File: config.mk
export PLATFORM = asap7
export DESIGN_NAME = branch_sequencer
export DESIGN_NICKNAME = d
export VERILOG_FILES = /design/src/rtl/branch_sequencer.sv
export SDC_FILE = /design/constraint.sdc
export NUM_CORES = 1
export LEC_CHECK = 0
export ABC_AREA = 1
export ABC_CLOCK_PERIOD_IN_PS = 220
export BUFFER_PORTS_ARGS = -buffer_cell BUFx2_ASAP7_75t_R
export CORE_UTILIZATION = 40
export CORNER = BC
export DETAILED_ROUTE_END_ITERATION = 10
export PLACE_DENSITY = 0.69
export SLEW_MARGIN = 0
export SYNTH_ARGS = -nofsm -noshare
export SYNTH_HDL_FRONTEND = slang
export SYNTH_SLANG_ARGS = --single-unit
File: constraint.sdc
# times in ps, capacitances in fF
create_clock -name clock -period 220 [get_ports clock]
set_input_delay 11 -clock clock [delete_from_list [all_inputs] [get_ports clock]]
set_output_delay 11 -clock clock [all_outputs]
set_load 0.5 [all_outputs]
File: src/rtl/branch_sequencer.sv
// branch_sequencer: walks a conditional branch (brzr/brnz/brpl/brmi) through
// execute steps T3..T6, raising datapath strobes and latching the condition.
module branch_sequencer #(
    parameter logic SKIP_NOT_TAKEN = 1'b1,
    parameter int   CNT_W          = 16
) (
    input  logic             clock,
    input  logic             clear,
    input  logic             start,
    input  logic [31:0]      IR,
    input  logic [31:0]      BusMuxOut,
    output logic             busy,
    output logic             done,
    output logic             con_out,
    output logic             Gra,
    output logic             Rout,
    output logic             CONin,
    output logic             PCout,
    output logic             Yin,
    output logic             Cout,
    output logic             ADD,
    output logic             Zin,
    output logic             Zlowout,
    output logic             PCin,
    output logic [CNT_W-1:0] taken_cnt,
    output logic [CNT_W-1:0] nottaken_cnt,
    output logic [2:0]       state_dbg
);

    // Launch handshake: start is a one-cycle request taken only while busy=0;
    // busy stays high from T3 through DONE, and done pulses once in DONE.
    typedef enum logic [2:0] {
        S_IDLE = 3'd0,
        S_T3   = 3'd1,
        S_T4   = 3'd2,
        S_T5   = 3'd3,
        S_T6   = 3'd4,
        S_DONE = 3'd5
    } state_t;

    localparam logic [CNT_W-1:0] CNT_ONE = {{(CNT_W-1){1'b0}}, 1'b1};
    localparam logic [CNT_W-1:0] CNT_MAX = {CNT_W{1'b1}};

    state_t state;
    state_t state_nxt;
    logic   cond_true;
    logic   unused_ir;

    // Only the condition field of IR matters here.
    assign unused_ir = ^{IR[31:21], IR[18:0]};

    always_comb begin
        cond_true = 1'b0;
        case (IR[20:19])
            2'b00:   cond_true = (BusMuxOut == 32'd0);
            2'b01:   cond_true = (BusMuxOut != 32'd0);
            2'b10:   cond_true = ~BusMuxOut[31];
            default: cond_true = BusMuxOut[31];
        endcase
    end

    always_ff @(posedge clock or posedge clear) begin
        if (clear) begin
            state <= S_IDLE;
        end else begin
            state <= state_nxt;
        end
    end

    always_comb begin
        state_nxt = state;
        case (state)
            S_IDLE: if (start) state_nxt = S_T3;
            S_T3: begin
                if (SKIP_NOT_TAKEN && !cond_true) state_nxt = S_DONE;
                else                              state_nxt = S_T4;
            end
            S_T4:    state_nxt = S_T5;
            S_T5:    state_nxt = S_T6;
            S_T6:    state_nxt = S_DONE;
            S_DONE:  state_nxt = S_IDLE;
            default: state_nxt = S_IDLE;
        endcase
    end

    always_comb begin
        busy    = (state != S_IDLE);
        done    = (state == S_DONE);
        Gra     = 1'b0;
        Rout    = 1'b0;
        CONin   = 1'b0;
        PCout   = 1'b0;
        Yin     = 1'b0;
        Cout    = 1'b0;
        ADD     = 1'b0;
        Zin     = 1'b0;
        Zlowout = 1'b0;
        PCin    = 1'b0;
        case (state)
            S_T3: begin
                Gra   = 1'b1;
                Rout  = 1'b1;
                CONin = 1'b1;
            end
            S_T4: begin
                PCout = 1'b1;
                Yin   = 1'b1;
            end
            S_T5: begin
                Cout = 1'b1;
                ADD  = 1'b1;
                Zin  = 1'b1;
            end
            S_T6: begin
                Zlowout = 1'b1;
                PCin    = con_out;
            end
            default: ;
        endcase
    end

    // Condition and statistics update together on the edge that leaves T3.
    always_ff @(posedge clock or posedge clear) begin
        if (clear) begin
            con_out      <= 1'b0;
            taken_cnt    <= '0;
            nottaken_cnt <= '0;
        end else if (state == S_T3) begin
            con_out <= cond_true;
            if (cond_true) begin
                if (taken_cnt != CNT_MAX) taken_cnt <= taken_cnt + CNT_ONE;
            end else begin
                if (nottaken_cnt != CNT_MAX) nottaken_cnt <= nottaken_cnt + CNT_ONE;
            end
        end
    end

    assign state_dbg = state;

endmodule

==> flow_summary.toml, run 1 <==
[yosys]
syn_area_um2 = 40.9
ys_warn_count = 1
synthCells = 296
synth_top_area_share_pct = 33.3
postSynth.asyncResetShare_pct = 100
synth_top_cell_by_area = "DFFASRHQNx1"
synth_area_leaders = "DFFASRHQNx1 33%, XOR2x2 11%, OAI21x1 10%"
yosysMostFrequentCell = "INVx1"
synth_cell_types = 26
seq_area_frac_synth_pct = 33.3
synthFlopType = "DFFASRHQNx1"
ys_ff_latch = 36
synth_common_cells = "47 x INVx1, 36 x DFFASRHQNx1, 36 x OAI21x1, 33 x NAND2x1, 33 x NOR2x1"
syn-mean-instance-area_um2 = 0.138

[die]
coreArea_um2 = 100
die_w_um = 12.1
core.rowCount = 37
die_h_um = 12.1
start_util_pct = 40.8
floorplan.die_area_um2 = 147
io_pins = 115

[clocking]
clock-sinks = 36
clock_path_buffers = 2
cts_tree = "done"
root_buffer = "BUFx2"
htreeDepth = 2
path_clk_slew_ps = 24
cts_made_buffers = 5
clock_latency_ps = 38

[detailed_routing]
wl_m4_um = 70
wire_per_inst_um = 1.39
vias = 2853
drc_errors = 0
vias_per_cell = 5.48
first_pass_iters = 2
drt_iter0_drc = 42
wl_um = 724
wl_m3_um = 353
drtAntennaViolNets = 0
dr.max_layer_used = "M5"
wl_m2_um = 269

[placed_design]
numPortBuffers = 84
pre_cts_ws_ps = -5.96
gp_congestion = 0.510
place_hpwl_um = 591
place_area_um2 = 51.7

[finish]
num-fill-cells = 558
drive_gt1_share_pct = 44.1
multi_input_area_um2 = 24.1
fin_nets = 514
antenna_cells = 0
seq_area_um2 = 13.6
area_delta_synth_final_pct = 31.8
fin_area_um2 = 53.9

[pwr]
p_per_area_mw_per_mm2 = 18500
p_leak_nw = 30.8
p_total_uw = 1000
vdd_ir_drop_max_uv = 5140

[timing]
post-route-period-util_pct = 100
rsz0062_at_grt = "true"
finalCriticalPeriod_ps = 220
worst_pin_slew_ps = 95.9
setup_ws_ps = 0.0804
fin_skew_ps = 3.35
hold_viol_final = 0
drv_slew = 0
clock.fmax_mhz = 4550
setup_viol = 0
max-slew-margin-rel_pct = 70.0

[status]
status = "completed"

[setup_path]
crit_chain = "NOR2x2, NAND2x2, NOR3x2, NAND3x2, NOR3x2, NAND2x2, NOR2x2, NOR2x2, BUFx6f, NAND2x2, NAND2x2"
cp-startpoint = "nottaken_cnt[1]$_DFFE_PP0P_"
worst_path_max_delay_cell = "DFFASRHQNx1"
path_delay_family = "simple AND/OR/NAND/NOR gates"
crit_path_start_kind = "flip-flop"
worstSetupPathType = "reg2reg"
critPathRequiredTime_ps = 245
critPathBufInv = 1
critPathMaxFanout = 7
rr_startpoint = "nottaken_cnt[1]$_DFFE_PP0P_"
max_stage_delay_ps = 51
cp.arrival_ps = 245
cp_common_cell = "NAND2x2"
r2r_setup_slack_ps = 0.08
end_kind = "flip-flop"

[global_routing]
grt_max_degree = 37
grt_overflow = 0
first_global_vias = 2822
grt_pass1_wl_mm = 1.25
grtUsageTotal_pct = 6.29

[min_path]
min_path_type = "in2async"

[flow_run]
maxCapViolCount = 0
## area by class of cell
cell class / count / area share, %
Timing Repair Buffer: 120 / 17.6
Sequential cell: 36 / 25.3
Tap cell: 74 / 4.00
Clock buffer: 7 / 1.32
Tie cell: 36 / 2.92
Inverter: 50 / 4.14
Multi-Input combinational cell: 198 / 44.7
## where the power goes
part | internal [mW] | switching, mW | total [mW]
logic | 0.285 | 0.287 | 0.572
registers | 0.230 | 0.0456 | 0.276
clock network | 0.0715 | 0.0807 | 0.152
## path summary, 6_finish.rpt
kind	cells after the start	end
max	11	nottaken_cnt[5]$_DFFE_PP0P_
min	4	nottaken_cnt[4]$_DFFE_PP0P_
max reg2reg	11	nottaken_cnt[5]$_DFFE_PP0P_
min reg2reg	1	taken_cnt[15]$_DFFE_PP0P_
max in group asynchronous	4	nottaken_cnt[6]$_DFFE_PP0P_
min in group clock	4	state_dbg[0]$_DFFE_PP0P_
## metal layers
layer	GRT usage [%]	vias up
M2	12.9	1529
M5	2.12	0
M7	0	-
M3	12.7	131
M6	0	0
M1	-	1158
M4	3.13	35
## stage by stage
stage          TNS, ps  hold slack (ps)  utilization (%)  instances
6_report             0             4.32             53.8        521
4_1_cts         -0.678             7.60             52.9        513
3_3_place_gp     -39.5             27.8             51.6        500
5_1_grt          -76.7             7.17             53.8        521
2_1_floorplan     -211             15.9                -        331
3_5_place_dp     -66.5             28.0             51.6        500
## logic make-up (layout without fill, tap and decap cells)
kind of cell	count (synthesis)	count (layout)	share of synthesized area (%)
buffers and inverters	61	177	8.16
xor gates and xnor gates	28	28	11.0
AOI/OAI and AO/OA	45	45	12.5
DFF	36	36	33.3
and+or+nand+nor	125	125	34.9
other	1	36	0.107
## cells in the final DEF (no fill, tap or decap), types with 5 or more instances in the layout
cell         instances
TIEHIx1             36
INVx1               47
BUFx6f               5
NAND2x1             33
AO21x1               5
AND3x1               8
AND2x2               5
OAI21x1             36
BUFx2               92
NAND3x1              7
NOR2x1              33
XOR2x2              27
BUFx3               28
NAND2x2             23
DFFASRHQNx1         36
## state kept, by name, summed over array words and instances, names as in the netlist
| name | count |
|---|---|
| nottaken_cnt | 16 |
| taken_cnt | 16 |
| state_dbg | 3 |
| con_out | 1 |
## worst min-delay path: stages
cell   delay (ps)
BUFx2          10
BUFx2          12
INVx1           5
BUFx3          32
## repair_timing
item                       4_1_cts  5_1_grt
resized for setup                0        2
setup buffers                    3        8
hold buffers                     3        0
hold endpoints to repair        16        0
setup endpoints to repair       16       25
pin swaps                        2       13
No activity file was read; power rests on OpenSTA's default activity.
==> inputs of run 2 (changes only) <==
--- a/config.mk
+++ b/config.mk
@@ -6,12 +6,12 @@
 export NUM_CORES = 1
 export LEC_CHECK = 0
 export ABC_AREA = 1
-export ABC_CLOCK_PERIOD_IN_PS = 220
 export BUFFER_PORTS_ARGS = -buffer_cell BUFx2_ASAP7_75t_R
-export CORE_UTILIZATION = 40
+export CORE_UTILIZATION = 45
 export CORNER = BC
 export DETAILED_ROUTE_END_ITERATION = 10
-export PLACE_DENSITY = 0.69
+export PLACE_DENSITY = 0.76
+export SETUP_SLACK_MARGIN = 50.0
 export SLEW_MARGIN = 0
 export SYNTH_ARGS = -nofsm -noshare
 export SYNTH_HDL_FRONTEND = slang
==> flow_summary.toml, run 2 (same netlist as run 1, synthesis figures left out) <==
[finish]
fin_area_um2 = 55.9
antenna_cells = 0
final_common_cell = "BUFx2"
layoutNonFillerInstCount = 532
layout_common_cells = "88 x BUFx2, 44 x INVx1, 40 x BUFx3"
fin_nets = 529
drive_gt1_share_pct = 47.6
area_delta_synth_final_pct = 36.6

[detailed_routing]
wire_per_inst_um = 1.46
drt_iter0_drc = 33
first_pass_iters = 2
vias_per_cell = 5.47
vias = 2910
wl_m3_um = 403
drc_errors = 0
wl_m2_um = 267
drtAntennaViolNets = 0
wl_m4_um = 74
wl_um = 776

[die]
start_util_pct = 45.6
die_h_um = 11.5
core.rowCount = 35
io_pins = 115
die_w_um = 11.5
floorplan.die_area_um2 = 133
coreArea_um2 = 89.8

[clocking]
path_clk_slew_ps = 24
cts_tree = "done"
clock-sinks = 36
htreeDepth = 2
cts_made_buffers = 5
root_buffer = "BUFx2"
clock_latency_ps = 38
clock_path_buffers = 2

[timing]
worst_pin_slew_ps = 85.5
fin_skew_ps = 3.54
rsz0062_at_grt = "true"
max-slew-margin-rel_pct = 73.3
clock.fmax_mhz = 4610
drv_slew = 0
post-route-period-util_pct = 98.6
hold_viol_final = 0
tns_ps = 0
finalCriticalPeriod_ps = 217
setup_viol = 0

[pwr]
p_leak_nw = 33.5
vdd_ir_drop_max_uv = 4910
p_per_area_mw_per_mm2 = 19300
p_total_mw = 1.08

[global_routing]
first_global_vias = 2919
grt_overflow = 0
grt_pass1_wl_mm = 1.32
grtUsageTotal_pct = 7.43
grt_max_degree = 37

[min_path]
min_path_type = "in2reg"

[setup_path]
critPathMaxFanout = 5
crit_path_start_kind = "flip-flop"
cp.arrival_ps = 242
worstSetupPathType = "reg2reg"
end_kind = "flip-flop"
critPathRequiredTime_ps = 245

[placed_design]
place_hpwl_um = 604
place_area_um2 = 51.8
place_inst = 497
numPortBuffers = 84
gp_congestion = 0.539

[status]
status = "completed"

[flow_run]
maxCapViolCount = 0
## run 2: cell types whose count changed in the layout (fill, tap and decap cells not counted), moves of 2 or more
| cell | delta |
|---|---|
| BUFx3 | +12 |
| BUFx6f | +6 |
| BUFx2 | -4 |
| INVx1 | -3 |
| NAND2x1 | -3 |
| NAND2x2 | +3 |
| AND3x1 | -2 |
| AND3x4 | +2 |
| INVx2 | +2 |
## run 2: cell type report
class / count / area [um^2]
sequential: 36 / 13.6
tap: 70 / 2.04
fill: 486 / 33.9
tie: 36 / 1.57
clock buffer: 7 / 0.714
timing repair buffer: 135 / 11.3
inverter: 50 / 2.30
multi-input combinational: 198 / 24.4
## run 2: stage by stage
stage	hold WS (ps)	util (%)	setup WS [ps]
3_5_place_dp	27.9	57.7	0.200
6_report	8.44	62.3	3.03
2_1_floorplan	15.9	-	-17.7
4_1_cts	7.36	61.2	0.171
3_3_place_gp	27.7	57.7	1.88
5_1_grt	6.00	62.3	-9.57
## run 2: worst paths after layout
kind / start / end / slack (ps) / cells past startpoint
max reg2reg: nottaken_cnt[0]$_DFFE_PP0P_ / nottaken_cnt[5]$_DFFE_PP0P_ / 3 / 11
min in group asynchronous: clear / nottaken_cnt[6]$_DFFE_PP0P_ / 10 / 4
max in group asynchronous: clear / taken_cnt[12]$_DFFE_PP0P_ / 190 / 4
max: nottaken_cnt[0]$_DFFE_PP0P_ / nottaken_cnt[5]$_DFFE_PP0P_ / 3 / 11
min: start / state_dbg[0]$_DFFE_PP0P_ / 8 / 4
min reg2reg: taken_cnt[15]$_DFFE_PP0P_ / taken_cnt[15]$_DFFE_PP0P_ / 47 / 1
## run 2: repair_timing
item                                    in CTS  in global routing
resized for setup                           17                 12
hold endpoints to repair                    21                  0
hold buffers                                 3                  0
pin swaps                                   26                 20
endpoints found under the setup margin      40                 38
setup buffers                               18                  6
gates cloned                                 1                  0
## run 2: report_power, final
part / internal [mW] / total [mW] / switching, mW
Sequential: 0.230 / 0.267 / 0.0368
Clock: 0.0715 / 0.154 / 0.0829
Combinational: 0.340 / 0.656 / 0.316
Total: 0.642 / 1.08 / 0.436
## run 2: worst max-delay path: stages, from the launching register on
cell and delay, ps:
DFFASRHQNx1 51, NOR2x2 14, NAND2x2 15, NOR3x2 14
NAND3x2 16, NOR3x2 16, NAND2x2 15, NOR2x2 12
NOR2x2 12, BUFx6f 20, NAND2x2 9, NAND2x2 7
## run 2: routing by layer
metal  global-route usage (%)  vias up  share of wire (%)
M1                          -     1189                  -
M2                       14.9     1531                 34
M3                       15.8      146                 52
M4                       3.17       44                9.5
M5                       2.20        0                4.0
M6                          0        0                  0
M7                          0        -                  0
==> inputs of run 3 (changes only) <==
--- a/config.mk
+++ b/config.mk
@@ -7,10 +7,10 @@
 export LEC_CHECK = 0
 export ABC_AREA = 1
 export BUFFER_PORTS_ARGS = -buffer_cell BUFx2_ASAP7_75t_R
-export CORE_UTILIZATION = 45
+export CORE_UTILIZATION = 47
 export CORNER = BC
 export DETAILED_ROUTE_END_ITERATION = 10
-export PLACE_DENSITY = 0.76
+export PLACE_DENSITY = 0.79
 export SETUP_SLACK_MARGIN = 50.0
 export SLEW_MARGIN = 0
 export SYNTH_ARGS = -nofsm -noshare
==> flow_summary.toml, run 3 (same netlist as run 1, synthesis figures left out) <==
[timing]
finalCriticalPeriod_ps = 218
setup_viol = 0
post-route-period-util_pct = 98.9
whs_ps = 0.926
max-slew-margin-rel_pct = 83.6
hold_viol_final = 0
tns_ps = 0
clock.fmax_mhz = 4590
drv_slew = 0
setup_ws_ps = 2.33
rsz0062_at_grt = "true"
worst_pin_slew_ps = 52.4
fin_skew_ps = 4.46

[die]
core.rowCount = 34
io_pins = 115
floorplan.die_area_um2 = 128
start_util_pct = 48.0
coreArea_um2 = 85.3
die_w_um = 11.3
die_h_um = 11.3

[detailed_routing]
wl_m2_um = 259
drc_errors = 0
wl_um = 761
drtAntennaViolNets = 0
vias = 2967
drt_iter0_drc = 14
wire_per_inst_um = 1.42
wl_m4_um = 75
wl_m3_um = 387
first_pass_iters = 3
vias_per_cell = 5.55

[placed_design]
pre_cts_ws_ps = 2.09
numPortBuffers = 84
gp_congestion = 0.543
place_hpwl_um = 599

[setup_path]
r2r_setup_slack_ps = 2
critPathRequiredTime_ps = 246
cp.arrival_ps = 243
rr_startpoint = "nottaken_cnt[0]$_DFFE_PP0P_"
r2r_cells = 11
crit_path_start_kind = "flip-flop"
worstSetupPathType = "reg2reg"
r2r-end = "nottaken_cnt[3]$_DFFE_PP0P_"
critPathMaxFanout = 5
end_kind = "flip-flop"

[global_routing]
grt_pass1_wl_mm = 1.28
grt_overflow = 0
first_global_vias = 3030
grt_max_degree = 37
grtUsageTotal_pct = 7.58

[finish]
area_delta_synth_final_pct = 37.0
final_common_cell = "BUFx2"
drive_gt1_share_pct = 48.2
antenna_cells = 0
fin_nets = 534
layout_common_cells = "93 x BUFx2, 44 x INVx1, 41 x BUFx3"

[clocking]
cts_tree = "done"
htreeDepth = 2
clock_latency_ps = 39
path_clk_slew_ps = 26
cts_made_buffers = 5
clock-sinks = 36
root_buffer = "BUFx2"
clock_path_buffers = 2

[pwr]
p_leak_nw = 33.8
p_per_area_mw_per_mm2 = 18800
p_total_mw = 1.06
vdd_ir_drop_max_uv = 5030

[status]
status = "completed"

[flow_run]
maxCapViolCount = 0

[min_path]
min_path_type = "in2async"
## run 3: worst max path at each step
| stage | from | end | slack, ps |
|---|---|---|---|
| 2_1_floorplan | nottaken_cnt[0]$_DFFE_PP0P_ | nottaken_cnt[10]$_DFFE_PP0P_ | -18 |
| 3_3_place_gp | taken_cnt[0]$_DFFE_PP0P_ | taken_cnt[13]$_DFFE_PP0P_ | 4 |
| 3_5_place_dp | taken_cnt[0]$_DFFE_PP0P_ | taken_cnt[6]$_DFFE_PP0P_ | 2 |
| 4_1_cts | nottaken_cnt[0]$_DFFE_PP0P_ | nottaken_cnt[3]$_DFFE_PP0P_ | 3 |
| 5_1_grt | nottaken_cnt[0]$_DFFE_PP0P_ | nottaken_cnt[3]$_DFFE_PP0P_ | -8 |
| 6_report | nottaken_cnt[0]$_DFFE_PP0P_ | nottaken_cnt[3]$_DFFE_PP0P_ | 2 |
## run 3: per-stage QoR
| step | std cells | area (um^2) | util (%) |
|---|---|---|---|
| 2_1_floorplan | 331 | 42.6 | - |
| 3_3_place_gp | 496 | 51.9 | 60.9 |
| 3_5_place_dp | 496 | 51.9 | 60.9 |
| 4_1_cts | 531 | 55.4 | 65.0 |
| 5_1_grt | 535 | 56.1 | 65.8 |
| 6_report | 535 | 56.1 | 65.8 |
## run 3: worst max-delay path, stage by stage (launching register included)
cell         delay, ps
DFFASRHQNx1         52
NOR2x2              14
NAND2x2             15
NOR3x2              14
NAND3x2             17
NOR3x2              17
NAND2x2             15
NOR2x2              12
NOR2x2              11
BUFx6f              19
NAND2x2              9
NAND2x2              7
## run 3: cell type report
| cell class | instances | area (um^2) |
|---|---|---|
| clock buffers | 7 | 0.671 |
| inverters | 50 | 2.27 |
| fillers | 460 | 29.2 |
| repair buffers | 140 | 11.6 |
| tie cells | 36 | 1.57 |
| multi-input cells | 198 | 24.3 |
| flip-flops and latches | 36 | 13.6 |
| well taps | 68 | 1.98 |
## run 3: routing by layer
layer	share of wire (%)	up-vias	GRT usage, %
M1	-	1199	-
M2	34	1581	14.9
M3	51	147	16.2
M4	9.9	40	3.18
M5	5.1	0	2.70
M6	0	0	0
M7	0	-	0
## run 3: report_power, final
group	switching, mW	internal, mW	total [mW]
logic	0.310	0.330	0.640
registers	0.0378	0.230	0.268
clock network	0.0817	0.0671	0.149
total	0.430	0.627	1.06
## run 3: what timing repair did
action,in CTS,in global routing
pin swaps,17,11
gates cloned,1,0
hold buffers,3,0
resized for setup,9,7
setup buffers,24,4
endpoints found under the setup margin,39,36
hold endpoints to repair,37,0
